===== src/rtl/mem_arb_pkg.sv =====
// Shared encodings for the instruction-fetch / load-store memory arbiter.
package mem_arb_pkg;

    typedef enum logic [1:0] {
        IDLE = 2'd0,
        REQ  = 2'd1,
        WAIT = 2'd2
    } state_t;

    localparam logic [1:0] SZ_B = 2'b00;
    localparam logic [1:0] SZ_H = 2'b01;
    localparam logic [1:0] SZ_W = 2'b10;
    localparam logic [1:0] SZ_D = 2'b11;

    typedef enum logic {
        OWN_IF = 1'b0,
        OWN_DM = 1'b1
    } owner_t;

endpackage


===== src/rtl/mem_arbiter_if.sv =====
// Bundle of the fetch, data and memory-side signals around mem_arbiter.
// slave = the arbiter's view; master = the core/memory environment's view.
interface mem_arbiter_if #(
    parameter int ADDR_W = 64,
    parameter int DATA_W = 64
);
    logic              if_req;
    logic [ADDR_W-1:0] if_addr;
    logic              if_gnt;
    logic              if_rvalid;

    logic              dm_req;
    logic              dm_we;
    logic [ADDR_W-1:0] dm_addr;
    logic [DATA_W-1:0] dm_wdata;
    logic [1:0]        dm_size;
    logic              dm_gnt;
    logic              dm_rvalid;

    logic [DATA_W-1:0] rdata;

    logic              m_req;
    logic              m_we;
    logic [ADDR_W-1:0] m_addr;
    logic [DATA_W-1:0] m_wdata;
    logic [1:0]        m_size;
    logic              m_gnt;
    logic              m_rvalid;
    logic [DATA_W-1:0] m_rdata;

    logic              stall;

    modport slave (
        input  if_req, if_addr, dm_req, dm_we, dm_addr, dm_wdata, dm_size,
               m_gnt, m_rvalid, m_rdata,
        output if_gnt, if_rvalid, dm_gnt, dm_rvalid, rdata,
               m_req, m_we, m_addr, m_wdata, m_size, stall
    );

    modport master (
        output if_req, if_addr, dm_req, dm_we, dm_addr, dm_wdata, dm_size,
               m_gnt, m_rvalid, m_rdata,
        input  if_gnt, if_rvalid, dm_gnt, dm_rvalid, rdata,
               m_req, m_we, m_addr, m_wdata, m_size, stall
    );
endinterface


===== src/rtl/mem_arbiter_arb_pick.sv =====
// Combinational two-way picker between fetch and data requests.
// MEM_ARB_RR_EN selects round-robin tie breaking; otherwise data always wins a tie.
module arb_pick
    import mem_arb_pkg::*;
(
`ifdef MEM_ARB_RR_EN
    input  logic   take_i,
    input  owner_t last_i,
    output owner_t last_o,
`endif
    input  logic   if_req_i,
    input  logic   dm_req_i,
    output owner_t pick_o,
    output logic   valid_o
);

    assign valid_o = if_req_i | dm_req_i;

    always_comb begin
        pick_o = OWN_IF;
        if (if_req_i && dm_req_i) begin
`ifdef MEM_ARB_RR_EN
            pick_o = (last_i == OWN_IF) ? OWN_DM : OWN_IF;
`else
            pick_o = OWN_DM;
`endif
        end else if (dm_req_i) begin
            pick_o = OWN_DM;
        end
    end

`ifdef MEM_ARB_RR_EN
    assign last_o = take_i ? pick_o : last_i;
`endif

endmodule


===== src/rtl/mem_arbiter.sv =====
// Serialises fetch and load/store accesses onto one memory port, one outstanding.
// Build option: MEM_ARB_RR_EN enables round-robin tie breaking.
//
// state | meaning
// IDLE  | no transaction; capture the winning request and pulse its gnt
// REQ   | m_req held with stable fields until m_gnt
// WAIT  | accepted; route m_rvalid to the owner, then back to IDLE
module mem_arbiter
    import mem_arb_pkg::*;
#(
    parameter int ADDR_W = 64,
    parameter int DATA_W = 64
) (
    input  logic          clk,
    input  logic          rst,
    mem_arbiter_if.slave  bus
);

    state_t            state_q;
    owner_t            owner_q;
    logic              m_req_q;
    logic              m_we_q;
    logic [ADDR_W-1:0] m_addr_q;
    logic [DATA_W-1:0] m_wdata_q;
    logic [1:0]        m_size_q;

    owner_t            pick;
    logic              any_req;
    logic              take;
    logic              resp;

`ifdef MEM_ARB_RR_EN
    owner_t            last_q;
    owner_t            last_d;

    arb_pick u_pick (
        .take_i   (take),
        .last_i   (last_q),
        .last_o   (last_d),
        .if_req_i (bus.if_req),
        .dm_req_i (bus.dm_req),
        .pick_o   (pick),
        .valid_o  (any_req)
    );
`else
    arb_pick u_pick (
        .if_req_i (bus.if_req),
        .dm_req_i (bus.dm_req),
        .pick_o   (pick),
        .valid_o  (any_req)
    );
`endif

    // Grant and response are Mealy pulses; reset masks them so nothing leaks out.
    assign take = rst && (state_q == IDLE) && any_req;
    assign resp = rst && (state_q == WAIT) && bus.m_rvalid;

    assign bus.if_gnt    = take && (pick == OWN_IF);
    assign bus.dm_gnt    = take && (pick == OWN_DM);
    assign bus.if_rvalid = resp && (owner_q == OWN_IF);
    assign bus.dm_rvalid = resp && (owner_q == OWN_DM);
    assign bus.rdata     = bus.m_rdata;

    assign bus.m_req   = m_req_q;
    assign bus.m_we    = m_we_q;
    assign bus.m_addr  = m_addr_q;
    assign bus.m_wdata = m_wdata_q;
    assign bus.m_size  = m_size_q;

    assign bus.stall = bus.if_req | bus.dm_req | (state_q == REQ) |
                       ((state_q == WAIT) & ~bus.m_rvalid);

    always_ff @(posedge clk) begin
        if (!rst) begin
            state_q   <= IDLE;
            owner_q   <= OWN_IF;
            m_req_q   <= 1'b0;
            m_we_q    <= 1'b0;
            m_addr_q  <= '0;
            m_wdata_q <= '0;
            m_size_q  <= SZ_B;
`ifdef MEM_ARB_RR_EN
            last_q    <= OWN_IF;
`endif
        end else begin
`ifdef MEM_ARB_RR_EN
            last_q <= last_d;
`endif
            case (state_q)
                IDLE: begin
                    if (any_req) begin
                        state_q <= REQ;
                        m_req_q <= 1'b1;
                        owner_q <= pick;
                        if (pick == OWN_DM) begin
                            m_we_q    <= bus.dm_we;
                            m_addr_q  <= bus.dm_addr;
                            m_wdata_q <= bus.dm_wdata;
                            m_size_q  <= bus.dm_size;
                        end else begin
                            m_we_q    <= 1'b0;
                            m_addr_q  <= bus.if_addr;
                            m_wdata_q <= '0;
                            m_size_q  <= SZ_D;
                        end
                    end
                end
                REQ: begin
                    if (bus.m_gnt) begin
                        state_q <= WAIT;
                        m_req_q <= 1'b0;
                    end
                end
                WAIT: begin
                    if (bus.m_rvalid) begin
                        state_q <= IDLE;
                    end
                end
                default: begin
                    state_q <= IDLE;
                    m_req_q <= 1'b0;
                end
            endcase
        end
    end

endmodule


===== src/flat_wrapper.sv =====
// flat-port wrapper written by rule: the top's interface ports become plain ports
module mem_arbiter_flat import mem_arb_pkg::*;
#(
    parameter int ADDR_W = 64,
    parameter int DATA_W = 64
)
  (clk, rst, bus_if_req, bus_if_addr, bus_dm_req, bus_dm_we, bus_dm_addr, bus_dm_wdata, bus_dm_size, bus_m_gnt, bus_m_rvalid, bus_m_rdata, bus_if_gnt, bus_if_rvalid, bus_dm_gnt, bus_dm_rvalid, bus_rdata, bus_m_req, bus_m_we, bus_m_addr, bus_m_wdata, bus_m_size, bus_stall);
  mem_arbiter_if #(.ADDR_W(ADDR_W), .DATA_W(DATA_W)) bus_i ();
  input  logic clk;
  input  logic rst;
  input wire logic [$bits(bus_i.if_req)-1:0] bus_if_req;
  input wire logic [$bits(bus_i.if_addr)-1:0] bus_if_addr;
  input wire logic [$bits(bus_i.dm_req)-1:0] bus_dm_req;
  input wire logic [$bits(bus_i.dm_we)-1:0] bus_dm_we;
  input wire logic [$bits(bus_i.dm_addr)-1:0] bus_dm_addr;
  input wire logic [$bits(bus_i.dm_wdata)-1:0] bus_dm_wdata;
  input wire logic [$bits(bus_i.dm_size)-1:0] bus_dm_size;
  input wire logic [$bits(bus_i.m_gnt)-1:0] bus_m_gnt;
  input wire logic [$bits(bus_i.m_rvalid)-1:0] bus_m_rvalid;
  input wire logic [$bits(bus_i.m_rdata)-1:0] bus_m_rdata;
  output wire logic [$bits(bus_i.if_gnt)-1:0] bus_if_gnt;
  output wire logic [$bits(bus_i.if_rvalid)-1:0] bus_if_rvalid;
  output wire logic [$bits(bus_i.dm_gnt)-1:0] bus_dm_gnt;
  output wire logic [$bits(bus_i.dm_rvalid)-1:0] bus_dm_rvalid;
  output wire logic [$bits(bus_i.rdata)-1:0] bus_rdata;
  output wire logic [$bits(bus_i.m_req)-1:0] bus_m_req;
  output wire logic [$bits(bus_i.m_we)-1:0] bus_m_we;
  output wire logic [$bits(bus_i.m_addr)-1:0] bus_m_addr;
  output wire logic [$bits(bus_i.m_wdata)-1:0] bus_m_wdata;
  output wire logic [$bits(bus_i.m_size)-1:0] bus_m_size;
  output wire logic [$bits(bus_i.stall)-1:0] bus_stall;
  assign bus_i.if_req = bus_if_req;
  assign bus_i.if_addr = bus_if_addr;
  assign bus_i.dm_req = bus_dm_req;
  assign bus_i.dm_we = bus_dm_we;
  assign bus_i.dm_addr = bus_dm_addr;
  assign bus_i.dm_wdata = bus_dm_wdata;
  assign bus_i.dm_size = bus_dm_size;
  assign bus_i.m_gnt = bus_m_gnt;
  assign bus_i.m_rvalid = bus_m_rvalid;
  assign bus_i.m_rdata = bus_m_rdata;
  assign bus_if_gnt = bus_i.if_gnt;
  assign bus_if_rvalid = bus_i.if_rvalid;
  assign bus_dm_gnt = bus_i.dm_gnt;
  assign bus_dm_rvalid = bus_i.dm_rvalid;
  assign bus_rdata = bus_i.rdata;
  assign bus_m_req = bus_i.m_req;
  assign bus_m_we = bus_i.m_we;
  assign bus_m_addr = bus_i.m_addr;
  assign bus_m_wdata = bus_i.m_wdata;
  assign bus_m_size = bus_i.m_size;
  assign bus_stall = bus_i.stall;
  mem_arbiter #(.ADDR_W(ADDR_W), .DATA_W(DATA_W)) u_core (.clk(clk), .rst(rst), .bus(bus_i));
endmodule

===== config.mk =====
export PLATFORM = ihp-sg13g2
export DESIGN_NAME = mem_arbiter_flat
export DESIGN_NICKNAME = d
export VERILOG_FILES = /design/src/rtl/mem_arb_pkg.sv /design/src/rtl/mem_arbiter_if.sv /design/src/rtl/mem_arbiter_arb_pick.sv /design/src/rtl/mem_arbiter.sv /design/src/flat_wrapper.sv
export SDC_FILE = /design/constraint.sdc
export NUM_CORES = 1
export LEC_CHECK = 0
export ABC_AREA = 0
export BUFFER_PORTS_ARGS = -buffer_cell sg13g2_buf_4
export CAP_MARGIN = 15
export CORE_UTILIZATION = 35
export DETAILED_ROUTE_END_ITERATION = 7
export GPL_ROUTABILITY_DRIVEN = 1
export PLACE_DENSITY = 0.61
export SKIP_CTS_REPAIR_TIMING = 1
export SYNTH_ARGS = -nofsm -noshare
export SYNTH_HDL_FRONTEND = slang
export SYNTH_HIERARCHICAL = 1
export SYNTH_SLANG_ARGS = --single-unit

===== constraint.sdc =====
create_clock -name clk -period 1.75 [get_ports clk]
set_clock_uncertainty 0.2 [all_clocks]
set_input_delay 0.35 -clock clk [delete_from_list [all_inputs] [get_ports clk]]
set_output_delay 0.35 -clock clk [all_outputs]
set_load 0.02 [all_outputs]

[After elaboration in Yosys (flattened, before gate mapping)]
Cells that the tools add are included.
W data, S select, Z words.
Storage, ports and cells
  flip-flop bits (word level): 135
  output and inout port bits: 201
  word-level logic and storage cells: 46
Operators by class
  equality and inequality tests: 5
  muxes and demuxes: 13
  bitwise gates (word level): 8
  reduce and logical (&&, ||, !) cells: 13
Operators with widths (count)
  $mux W64: 2
  $logic_and A1 B1 Y1: 9
  $mux W2: 4
  $pmux W2 S3: 1
  $reduce_and A3 Y1: 2
  $mux W1: 5
  $ne A2 B2 Y1 const B: 2
  $not A1 Y1: 4
  $or A1 B1 Y1: 3
  $pmux W1 S3: 1
  $eq A2 B1 Y1 const B: 1
  $eq A2 B2 Y1 const B: 1
  $logic_not A2 Y1: 1
  $ne A2 B1 Y1 const B: 1
  $reduce_and A2 Y1: 1
  $and A1 B1 Y1: 1

[Logic depth before layout (Yosys ltp)]
Gate-level depths: netlist (run 1).
  depth after elaboration: 4
  depth in mapped cells: 8
  gate-level depth less buffers: 4

[Modules after synthesis]
Netlist (run 1), hierarchy kept.
By module, submodules not included
  mem_arbiter: instances 1, cells an instance 830, area an instance 13453.7 µm², seq. area each 6613.5 µm²
  arb_pick: instances 1, cells an instance 2, area an instance 16.3 µm², seq. area each 0.0 µm²

[Least setup slack after synthesis (run 1)]
Ideal clock, no wire load.
  kind: input-to-output
  start point: input port bus_dm_req
  end point: output port bus_if_gnt
  data arrival time: 0.934 ns
  data required time: 1.200 ns
  setup slack: 0.266 ns
  cell stages on the path: 6
  path buffers: 5
  cells stage by stage: buf_1 -> buf_8 -> buf_8 -> buf_8 -> buf_2 -> nor2_1
Between the ends
  cells in the longest elaborated chain, start to end: 4
  elaborated cells on any way between the ends: 7
RTL lines
  start, declared: RTL line flat_wrapper.sv:13  | input wire logic [$bits(bus_i.dm_req)-1:0] bus_dm_req;
  $mux W1 / $logic_and A1 B1 Y1 (equally long branches): RTL line mem_arbiter_arb_pick.sv:27, mem_arbiter_arb_pick.sv:21
  $mux W1: RTL line mem_arbiter_arb_pick.sv:21  | if (if_req_i && dm_req_i) begin
  $not A1 Y1: RTL line mem_arbiter.sv:58  | assign bus.if_gnt = take && (pick == OWN_IF);
  $logic_and A1 B1 Y1 *: RTL line mem_arbiter.sv:58
  end, declared: RTL line flat_wrapper.sv:21  | output wire logic [$bits(bus_i.if_gnt)-1:0] bus_if_gnt;
Every way passes the cells marked *; elsewhere a longest branch is shown, timed or not.

[Final worst setup path (run 1)]
  start point: register u_core.state_q[1]
  end point: output port bus_dm_gnt
Between the ends
  cells in the longest elaborated chain, start to end: 4
RTL lines
  start, declared: RTL line mem_arbiter.sv:19  | state_t state_q;
  start signal, assigned: RTL line mem_arbiter.sv:75  | state_q <= IDLE;
  start signal, assigned: RTL line mem_arbiter.sv:92  | state_q <= REQ;
  start signal, assigned: RTL line mem_arbiter.sv:110  | state_q <= WAIT;
  $logic_not A2 Y1: RTL line mem_arbiter.sv:55  | assign take = rst && (state_q == IDLE) && any_req;
  $logic_and A1 B1 Y1 (2 in series): RTL line mem_arbiter.sv:55
  $logic_and A1 B1 Y1: RTL line mem_arbiter.sv:59  | assign bus.dm_gnt = take && (pick == OWN_DM);
  end, declared: RTL line flat_wrapper.sv:23  | output wire logic [$bits(bus_i.dm_gnt)-1:0] bus_dm_gnt;
Every way passes these cells.

==> out/summary.log, run 1 <==
qor: outcome.status finished with violations
qor: outcome.failed_checks fanout limit
qor: global_routing.first_global_vias 7509
qor: global_routing.initial_antenna_violation_count 0
qor: pwr.peakVddDrop 8.41 mV
qor: logic_synthesis.post-synth-top-area-fraction 49.1%
qor: die.floorplan_core_area 37800 um2
qor: clocking.tritoncts.num_buffers 49
qor: placement.pre_cts_slack 0.138 ns
qor: logic_synthesis.synth-seq-area-share 49.1%
qor: timing.timing_max_transition_violations_final 0
qor: final_layout.antennaDiodeCount 0
qor: timing.fin_setup_tns 0 ns
qor: setup_path.crit-reg2reg-capture u_core/bus.m_wdata[23]
qor: job.cap_viol_max_count 0
qor: timing.slew_at_the_pin_closest_to_its_max_slew_limit 0.215 ns
qor: timing.clock.fmax 0.616 GHz
qor: global_routing.overall_global_routing_usage 9.10%
qor: clocking.cts_tree done
qor: timing.timing.slew.headroom 91.4%
qor: clocking.cts_htree_levels 5
qor: setup_path.crit_arrival 1.07 ns
qor: routing.via_count_of_the_routed_design 7166
qor: setup_path.crit_path_max_fanout 7
qor: timing.period_minus_slack 1.62 ns
qor: die.num_io_pins 466
qor: routing.vias_per_cell 5.13
qor: setup_path.endpoint_kind output pin
qor: setup_path.worstRegToRegCells 5
qor: die.start_util 35.7%
qor: pwr.p_total 9.86 mW
qor: final_layout.fin_area 21400 um2
qor: setup_path.critPathSlowestCell dfrbpq_2
qor: timing.final-hold-violation-count 0
qor: logic_synthesis.synth-main-ff-cell dfrbpq_1
qor: logic_synthesis.flop_and_latch_count_out_of_synthesis 135
qor: routing.drc_errors 0
qor: setup_path.cpPeakStageDelay 0.21 ns
qor: final_layout.area_growth_syn_to_layout 59.2%
qor: global_routing.gr_ovfl_total 0
qor: final_layout.drive_gt1_share 29.6%
qor: placement.post-dp-hpwl 31.0 mm
qor: die.area_of_the_die 53400 um2
qor: setup_path.setup.worst_path.start_class flip-flop
qor: timing.worst_slack 0.126 ns
qor: hold_path.holdPathStages 3
qor: logic_synthesis.ys_types 22
qor: hold_path.hold_end u_core/bus.m_size[1]
qor: final_layout.fin_cells 1397
qor: logic_synthesis.yosysWarnings 5
qor: timing.final_min_period_over_clock_period 92.8%
qor: logic_synthesis.syn_avg_cell_area 16.2 um2
qor: setup_path.ff2ff_setup_slack 0.42 ns
qor: routing.detail_route.wirelength 38.3 mm
qor: hold_path.hold_path.class in -> reg
qor: placement.place_area 18800 um2
qor: setup_path.worstReg2RegStart u_core/state_q[1]
qor: die.tap-cell-count 0
qor: logic_synthesis.syn-cell-area 13500 um2
qor: final_layout.nFillCells 2056
qor: hold_path.hold_path_startpoint bus_dm_size[1]
qor: global_routing.grt_pass1_wl 55.1 mm
qor: timing.rsz_0062_raised_after_global_routing no
qor: routing.detailedRoute.firstPassIterationCount 4
qor: setup_path.critPathKind reg -> out
qor: clocking.worstSkewPairLatency 0.36 ns
qor: final_layout.layout.nets 1657
qor: placement.gp_routability_congestion 0.611
qor: logic_synthesis.synth_cells 832
qor: clocking.cts_max_path_buffers 3
qor: timing.final.hold.worst_slack 0.0282 ns
qor: global_routing.grt_start_max_net_pins 17
qor: die.fp.dieH 231 um
qor: placement.placed_cells_incl_taps 1275
qor: logic_synthesis.synth_area_leader_cell dfrbpq_1
qor: setup_path.path_cells nor2b_1, and3_1, buf_4
qor: timing.finalSetupViolations 0
qor: placement.placement.io_buffers 337
qor: setup_path.critical_path_required 1.20 ns
qor: die.x_dimension_of_the_die 231 um
qor: final_layout.finalCoreUtilization 56.8%
qor: clocking.clk_transition_reported_paths 0.03 ns
qor: logic_synthesis.ys_top_cells_by_area dfrbpq_1 49%, o21ai_1 14%, nand3_1 8.8%, mux2_1 8.6%, and2_1 4.7%
qor: die.row_count 51
qor: clocking.ctsRootBufferMaster buf_8
qor: routing.iteration_0_drc_count_of_the_detailed_router 371
qor: pwr.p_per_area 460 nW/um2
qor: clocking.clkSinkCount 135
qor: pwr.power.leakage 1220 nW
qor: timing.pins_over_their_fanout_limit 1
qor: routing.route.detailed.wl_per_inst 27.4 um
qor: routing.drtAntennaViolNets 0
-- logic make-up after synthesis --
| kind of cell | share of synthesized area (%) |
|---|---|
| muxes | 8.62 |
| other | 0.0539 |
| AOI/OAI and AO/OA | 13.8 |
| buffers and inverters | 13.8 |
| DFF | 49.1 |
| and+or+nand+nor | 14.6 |
-- power by group --
part	switching [mW]	internal [mW]
logic	0.692	0.750
registers	0.0836	4.48
clock network	1.13	2.72
-- layout make-up --
class	count	area [um2]	area share [%]
clock buffer	49	1500	7.02
tie	135	980	4.57
inverter	68	370	1.73
clock inverter	7	38.1	0.178
multi-input combinational	485	5000	23.3
timing repair buffer	518	6930	32.3
sequential	135	6620	30.9
-- state kept, by name, indices dropped and copies added (netlist names) --
register,cells
u_core/bus.m_size,2
u_core/bus.m_req,1
u_core/bus.m_we,1
u_core/owner_q,1
u_core/bus.m_addr,64
u_core/state_q,2
u_core/bus.m_wdata,64
-- worst max path at each step --
stage / start / end / slack [ns] / depth (start not counted)
2_1_floorplan: bus_dm_req / bus_if_gnt / 0.27 / 6
3_3_place_gp: bus_dm_req / u_core/bus.m_addr[26] / 0.15 / 6
3_5_place_dp: bus_dm_req / u_core/bus.m_addr[55] / 0.14 / 8
4_1_cts: u_core/state_q[1] / bus_stall / -0.04 / 4
5_1_grt: u_core/state_q[1] / bus_if_rvalid / 0.005 / 4
6_report: u_core/state_q[1] / bus_dm_gnt / 0.13 / 3
-- synth_stat cells, types with 2 or more instances --
cell and instances:
and2_1 70, buf_1 78, buf_2 38, buf_4 7
buf_8 20, dfrbpq_1 135, inv_1 68, mux2_1 64
nand2_1 2, nand3_1 131, nor2_1 3, nor2b_1 4
o21ai_1 203
-- layout by cell type, fill, tap and decap left out, drive strengths merged, types with 2 or more instances in the layout --
master / synthesis / final
nor2b: 5 / 5
dlygate4sd3: 0 / 66
nand2b: 2 / 2
dfrbpq: 135 / 135
mux2: 64 / 64
nor2: 3 / 3
nand3: 131 / 131
tiehi: 1 / 135
o21ai: 203 / 203
inv: 68 / 75
nand2: 2 / 2
and2: 70 / 70
buf: 143 / 501
-- worst max-delay path: cells and delay by family, from the launching register on --
family,cells,cell delay [ns]
buf+inv,1,0.13
flops,1,0.21
simple gates,2,0.36
-- layer usage --
layer	global-route usage, %	vias to the layer above	wire length (um)
Metal3	16.0	78	18500
Metal2	20.7	3249	19600
Metal1	-	3839	-
Metal4	0.0568	0	256
Metal5	0	-	0
No activity file was read; power rests on OpenSTA's default activity.
==> run 2, diff against run 1 <==
--- a/config.mk
+++ b/config.mk
@@ -11,6 +11,7 @@
 export CORE_UTILIZATION = 35
 export DETAILED_ROUTE_END_ITERATION = 7
 export GPL_ROUTABILITY_DRIVEN = 1
+export HOLD_SLACK_MARGIN = 0.1
 export PLACE_DENSITY = 0.61
 export SKIP_CTS_REPAIR_TIMING = 1
 export SYNTH_ARGS = -nofsm -noshare
==> run 2 against run 1 <==
  * Maximum frequency down 2.3%
  * First-iteration DRC count increased by 27%
  * Clock-buffer cell count stayed put
  * Via count is 9.4% higher
  * Sequential share of layout area is 2.6 points lower
  * The run still ends with fanout limit unresolved
  * Largest cell class unchanged
  * Worst setup slack worse by 0.038 ns
  * Combinational power increased by 16%
  * Die area unchanged
  * Sequential power is essentially flat
==> out/summary.log, run 2 (synthesized netlist as in run 1, its figures left out) <==
qor: timing.slew_at_the_pin_closest_to_its_max_slew_limit 0.265 ns [+0.0505 ns]
qor: final_layout.most_frequent_cells_in_the_layout 340 x buf_4, 203 x o21ai_1, 187 x dlygate4sd3_1
qor: timing.rsz_0062_raised_after_global_routing no
qor: hold_path.hold_path.class in -> reg
qor: placement.placed_cells_incl_taps 1275 [unchanged]
qor: final_layout.nFillCells 1852 [-9.9%]
qor: routing.via_count_of_the_routed_design 7837 [+9.4%]
qor: timing.final.hold.worst_slack 0.0952 ns [+0.0671 ns]
qor: clocking.cts_tree done
qor: final_layout.fin_area 23400 um2 [+9.2%]
qor: die.row_count 51 [unchanged]
qor: pwr.power.leakage 1150 nW [-5.3%]
qor: final_layout.finalCoreUtilization 62.0% [+5.2 points]
qor: setup_path.critPathSlowestCell dlygate4sd3_1
qor: clocking.worstSkewPairLatency 0.36 ns [about the same]
qor: placement.placement.io_buffers 337 [unchanged]
qor: global_routing.initial_antenna_violation_count 0 [unchanged]
qor: global_routing.first_global_vias 7509 [unchanged]
qor: clocking.tritoncts.num_buffers 49 [unchanged]
qor: clocking.cts_htree_levels 5 [unchanged]
qor: global_routing.overall_global_routing_usage 9.10% [unchanged]
qor: setup_path.critPathKind in -> reg
qor: final_layout.layout.cells.most_common buf_4
qor: pwr.peakVddDrop 11.3 mV [+34%]
qor: global_routing.gr_ovfl_total 0 [unchanged]
qor: setup_path.critical_path_required 1.80 ns [+0.60 ns]
qor: placement.post-dp-hpwl 31.0 mm [unchanged]
qor: setup_path.cpPeakStageDelay 0.39 ns [+0.18 ns]
qor: die.fp.dieH 231 um [unchanged]
qor: routing.metal2_length 22.2 mm [+14%]
qor: die.floorplan_core_area 37800 um2 [unchanged]
qor: die.area_of_the_die 53400 um2 [unchanged]
qor: clocking.clk_transition_reported_paths 0.02 ns [about the same]
qor: setup_path.path_cells dlygate4sd3_1, buf_4, a22oi_1, dlygate4sd3_1, nor2b_1, dlygate4sd3_1
qor: job.cap_viol_max_count 0 [unchanged]
qor: final_layout.antennaDiodeCount 0 [unchanged]
qor: routing.drc_errors 0 [unchanged]
qor: die.tap-cell-count 0 [unchanged]
qor: setup_path.crit_path_max_fanout 3 [-4]
qor: routing.iteration_0_drc_count_of_the_detailed_router 473 [+27%]
qor: setup_path.setup.worst_path.start_class input pin
qor: clocking.cts_max_path_buffers 3 [unchanged]
qor: timing.pins_over_their_fanout_limit 1 [unchanged]
qor: timing.final_min_period_over_clock_period 95.0% [+2.2 points]
qor: routing.detailedRoute.firstPassIterationCount 4 [unchanged]
qor: die.start_util 35.7% [unchanged]
qor: outcome.failed_checks fanout limit
qor: setup_path.crit_arrival 1.71 ns [+0.64 ns]
qor: die.x_dimension_of_the_die 231 um [unchanged]
qor: clocking.clkSinkCount 135 [unchanged]
qor: placement.place_area 18800 um2 [unchanged]
qor: timing.fin_setup_tns 0 ns [unchanged]
qor: placement.gp_routability_congestion 0.611 [unchanged]
qor: timing.timing_max_transition_violations_final 0 [unchanged]
qor: final_layout.drive_gt1_share 27.2% [-2.4 points]
qor: timing.clock.fmax 0.602 GHz [-2.3%]
qor: routing.vias_per_cell 5.16 [+0.65%]
qor: timing.timing.slew.headroom 89.4% [-2.0 points]
qor: setup_path.critical_path.top_delay_family buffers and inverters
qor: routing.route.detailed.wl_per_inst 27.8 um [+1.3%]
qor: timing.period_minus_slack 1.66 ns [+0.0382 ns]
qor: setup_path.critical_path_buf_inv_count 4 [+3]
qor: routing.metal4_wl 676 um [+160%]
qor: routing.drtAntennaViolNets 0 [unchanged]
qor: final_layout.fin_cells 1518 [+8.7%]
qor: global_routing.grt_pass1_wl 55.1 mm [unchanged]
qor: pwr.p_per_area 431 nW/um2 [-6.2%]
qor: outcome.status finished with violations
qor: setup_path.endpoint_kind flip-flop
qor: global_routing.grt_start_max_net_pins 17 [unchanged]
qor: die.num_io_pins 466 [unchanged]
qor: setup_path.critical_path.most_common_cell dlygate4sd3_1
qor: final_layout.layout.nets 1778 [+7.3%]
qor: clocking.ctsRootBufferMaster buf_8
qor: final_layout.area_growth_syn_to_layout 73.8%
qor: routing.detail_route.wirelength 42.2 mm [+10%]
qor: routing.wl_metal3 19.3 mm [+4.3%]
qor: timing.final-hold-violation-count 0 [unchanged]
qor: timing.finalSetupViolations 0 [unchanged]
-- run 2: cell count changes in the layout (fill, tap and decap cells not counted), sizes merged --
cell         change
dlygate4sd3    +121
-- run 2: area by class of cell --
type	count	area [um2]	share of cell area (%)
Timing Repair Buffer	639	8910	38.1
Sequential cell	135	6620	28.3
Multi-Input combinational cell	485	5000	21.3
Clock buffer	49	1500	6.42
Tie cell	135	980	4.18
Inverter	68	370	1.58
Clock inverter	7	38.1	0.163
-- run 2: worst reg2reg max path, stage delays in order, from the launching register on --
cell and delay, ns:
dfrbpq_2 0.22, buf_2 0.13, nor2b_1 0.10, a22oi_1 0.08, dlygate4sd3_1 0.39, nor2b_1 0.06
dlygate4sd3_1 0.37
-- run 2: path summary, 6_finish.rpt --
check / slack (ns) / cells after the start / startpoint / to
max: 0.09 / 6 / bus_m_gnt / u_core/state_q[1]
min: 0.1 / 4 / bus_dm_req / u_core/bus.m_wdata[62]
max reg2reg: 0.10 / 6 / u_core/state_q[1] / u_core/state_q[1]
min reg2reg: 0.1 / 2 / u_core/bus.m_addr[31] / u_core/bus.m_addr[31]
-- run 2: layer usage --
layer	vias to the layer above	track usage (%)	share of wire, %
Metal1	4082	-	-
Metal2	3631	20.7	53
Metal3	124	16.0	46
Metal4	0	0.0568	1.6
Metal5	-	0	0
-- run 2: per-stage QoR --
stage	setup slack, ns	total power [mW]
floorplan	0.266	5.33
global placement	0.151	5.93
detailed placement	0.138	5.94
CTS	-0.0394	9.83
global route	0.00336	10.4
finish	0.0882	10.1
-- run 2: power breakdown --
group          switching (mW)  internal [mW]
sequential             0.0860           4.48
clock                    1.14           2.72
combinational           0.739          0.930
==> run 3, diff against run 2 <==
==> constraint.sdc (replaced) <==
create_clock -name clk -period 1.7 [get_ports clk]
set_clock_uncertainty 0.2 [all_clocks]
set_input_delay 0.34 -clock clk [delete_from_list [all_inputs] [get_ports clk]]
set_output_delay 0.34 -clock clk [all_outputs]
set_load 0.02 [all_outputs]
==> run 3 against run 2 <==
  * The flow still finishes with violations (fanout limit)
  * Global-route usage up 0.22 points
  * Worst setup slack worse by 0.0068 ns
  * Combinational power rose by 4%
  * Critical path depth down 2
  * Via count increased by 0.78%
  * Sequential share of layout area decreased by 0.17 points
  * Flip-flop and latch count unchanged
  * Clock power is 3% higher
  * Total power increased by 3.0%
  * Non-clock buffer count rose by 17
  * Final area is 0.60% higher
==> out/summary.log, run 3 (synthesized netlist as in run 1, its figures left out) <==
qor: outcome.status finished with violations
qor: outcome.failed_checks fanout limit
qor: timing.final.hold.worst_slack 0.0858 ns [-0.00946 ns]
qor: pwr.combinationalPowerShare 16.6% [about the same]
qor: hold_path.hold_path.class in -> reg
qor: final_layout.fin_area 23600 um2 [+0.60%]
qor: setup_path.crit_end bus_stall
qor: routing.via_count_of_the_routed_design 7898 [+0.78%]
qor: final_layout.area_growth_syn_to_layout 74.9%
qor: die.fp.dieH 231 um [unchanged]
qor: setup_path.endpoint_kind output pin
qor: timing.timing.slew.headroom 89.0% [-0.41 points]
qor: global_routing.first_global_vias 7631 [+1.6%]
qor: setup_path.worstReg2RegStart u_core/state_q[0]
qor: setup_path.cpPeakStageDelay 0.25 ns [-0.14 ns]
qor: die.area_of_the_die 53400 um2 [unchanged]
qor: die.tap-cell-count 0 [unchanged]
qor: pwr.p_seq_share 45.2% [about the same]
qor: pwr.p_total 10.4 mW [+3.0%]
qor: final_layout.antennaDiodeCount 0 [unchanged]
qor: setup_path.worstRegToRegCells 5 [-1]
qor: timing.fin_setup_tns 0 ns [unchanged]
qor: global_routing.grt_pass1_wl 56.7 mm [+2.9%]
qor: placement.placement.io_buffers 337 [unchanged]
qor: clocking.clk_transition_reported_paths 0.03 ns [about the same]
qor: clocking.ctsRootBufferMaster buf_8
qor: setup_path.critPathKind reg -> out
qor: routing.detailedRoute.firstPassIterationCount 4 [unchanged]
qor: die.x_dimension_of_the_die 231 um [unchanged]
qor: placement.pre_cts_slack 0.0718 ns [-0.0665 ns]
qor: routing.route.detailed.wl_per_inst 27.3 um [-1.6%]
qor: job.cap_viol_max_count 0 [unchanged]
qor: die.num_io_pins 466 [unchanged]
qor: setup_path.setup.worst_path.start_class flip-flop
qor: placement.place_area 18900 um2 [+0.39%]
qor: setup_path.ff2ff_setup_slack 0.14 ns [+0.04 ns]
qor: timing.rsz_0062_raised_after_global_routing no
qor: global_routing.grt_start_max_net_pins 17 [unchanged]
qor: clocking.worstSkewPairLatency 0.37 ns [about the same]
qor: final_layout.drive_gt1_share 27.0% [-0.24 points]
qor: setup_path.crit-reg2reg-capture u_core/bus.m_wdata[2]
qor: final_layout.layout.cells.most_common buf_4
qor: routing.detail_route.wirelength 41.9 mm [-0.51%]
qor: pwr.psw 2.02 mW [+2.9%]
qor: timing.pins_over_their_fanout_limit 1 [unchanged]
qor: final_layout.layout.nets 1795 [+0.96%]
qor: global_routing.gr_ovfl_total 0 [unchanged]
qor: pwr.p_per_area 442 nW/um2 [+2.4%]
qor: pwr.peakVddDrop 9.42 mV [-17%]
qor: routing.drc_errors 0 [unchanged]
qor: setup_path.critical_path_required 1.16 ns [-0.64 ns]
qor: placement.gp_routability_congestion 0.613 [+0.38%]
qor: routing.iteration_0_drc_count_of_the_detailed_router 467 [-1.3%]
qor: timing.period_minus_slack 1.62 ns
qor: setup_path.path_cells nor2b_2, and2_1, or4_1, buf_4
qor: routing.drtAntennaViolNets 0 [unchanged]
qor: pwr.intPower 8.38 mW [+3.1%]
qor: pwr.power.leakage 1140 nW [-0.63%]
qor: placement.post-dp-hpwl 31.6 mm [+1.8%]
qor: timing.final_min_period_over_clock_period 95.2%
qor: setup_path.critPathSlowestCell dfrbpq_1
qor: timing.slew_at_the_pin_closest_to_its_max_slew_limit 0.275 ns [+0.0102 ns]
qor: pwr.power.switching_fraction 19.5% [-0.025 points]
qor: clocking.clkSinkCount 135 [unchanged]
qor: timing.clock.fmax 0.618 GHz
qor: routing.vias_per_cell 5.15 [-0.34%]
qor: die.floorplan_core_area 37800 um2 [unchanged]
qor: setup_path.setup.worst_path.start u_core/state_q[0]
qor: setup_path.crit_arrival 1.08 ns [-0.63 ns]
qor: global_routing.initial_antenna_violation_count 0 [unchanged]
qor: clocking.cts_tree done
qor: die.row_count 51 [unchanged]
qor: clocking.cts_max_path_buffers 3 [unchanged]
qor: setup_path.crit_path_max_fanout 6 [+3]
qor: pwr.pwr-share-clk 38.2% [about the same]
qor: timing.timing_max_transition_violations_final 0 [unchanged]
qor: die.start_util 35.7% [unchanged]
qor: final_layout.most_frequent_cells_in_the_layout 341 x buf_4, 203 x o21ai_1, 191 x dlygate4sd3_1
qor: global_routing.overall_global_routing_usage 9.31% [+0.22 points]
qor: timing.worst_slack 0.0814 ns [-0.00681 ns]
qor: clocking.cts_htree_levels 5 [unchanged]
qor: clocking.tritoncts.num_buffers 49 [unchanged]
qor: timing.finalSetupViolations 0 [unchanged]
qor: timing.final-hold-violation-count 0 [unchanged]
## run 3: area by class of cell
| cell class | instances | area, um2 |
|---|---|---|
| Clock buffer | 49 | 1500 |
| Tie cell | 135 | 980 |
| Inverter | 68 | 370 |
| Timing Repair Buffer | 656 | 9050 |
| Sequential cell | 135 | 6620 |
| Fill cell | 1835 | 14200 |
| Clock inverter | 7 | 38.1 |
| Multi-Input combinational cell | 485 | 5000 |
## run 3: per-stage QoR
stage	cells	util [%]
floorplan	966	-
global placement	1288	50.0
detailed placement	1288	50.0
CTS	1344	54.1
global route	1535	62.4
finish	1535	62.4
## run 3: worst min path at each step
stage          depth (start not counted)                   from                      to  slack (ns)
2_1_floorplan                          2       u_core/bus.m_req        u_core/bus.m_req        0.13
3_3_place_gp                           2  u_core/bus.m_addr[11]   u_core/bus.m_addr[11]        0.09
3_5_place_dp                           2  u_core/bus.m_addr[41]   u_core/bus.m_addr[41]        0.09
4_1_cts                                3       bus_dm_wdata[11]  u_core/bus.m_wdata[11]       -0.07
5_1_grt                                4        bus_if_addr[40]   u_core/bus.m_addr[40]        0.10
6_report                               4        bus_if_addr[40]   u_core/bus.m_addr[40]        0.09
## run 3: worst max-delay path, delay by kind of cell (launching register included)
family                 cells  cell delay (ns)
AND/OR/NAND/NOR            3             0.37
buffers and inverters      1             0.10
flip-flops                 1             0.25
## run 3: power by group through the flow
| stage | Combinational [mW] | Clock, mW | Sequential [mW] |
|---|---|---|---|
| floorplan | 0.648 | 0 | 4.84 |
| global placement | 1.39 | 0 | 4.72 |
| detailed placement | 1.39 | 0 | 4.73 |
| CTS | 1.40 | 4.04 | 4.70 |
| global route | 1.86 | 4.19 | 4.72 |
| finish | 1.73 | 3.98 | 4.70 |
## run 3: metal layers
metal	vias up	wire length, um	global-route usage, %
Metal5	-	0	0
Metal2	3637	22000	21.4
Metal4	0	753	0.0568
Metal3	142	19200	16.3
Metal1	4119	-	-
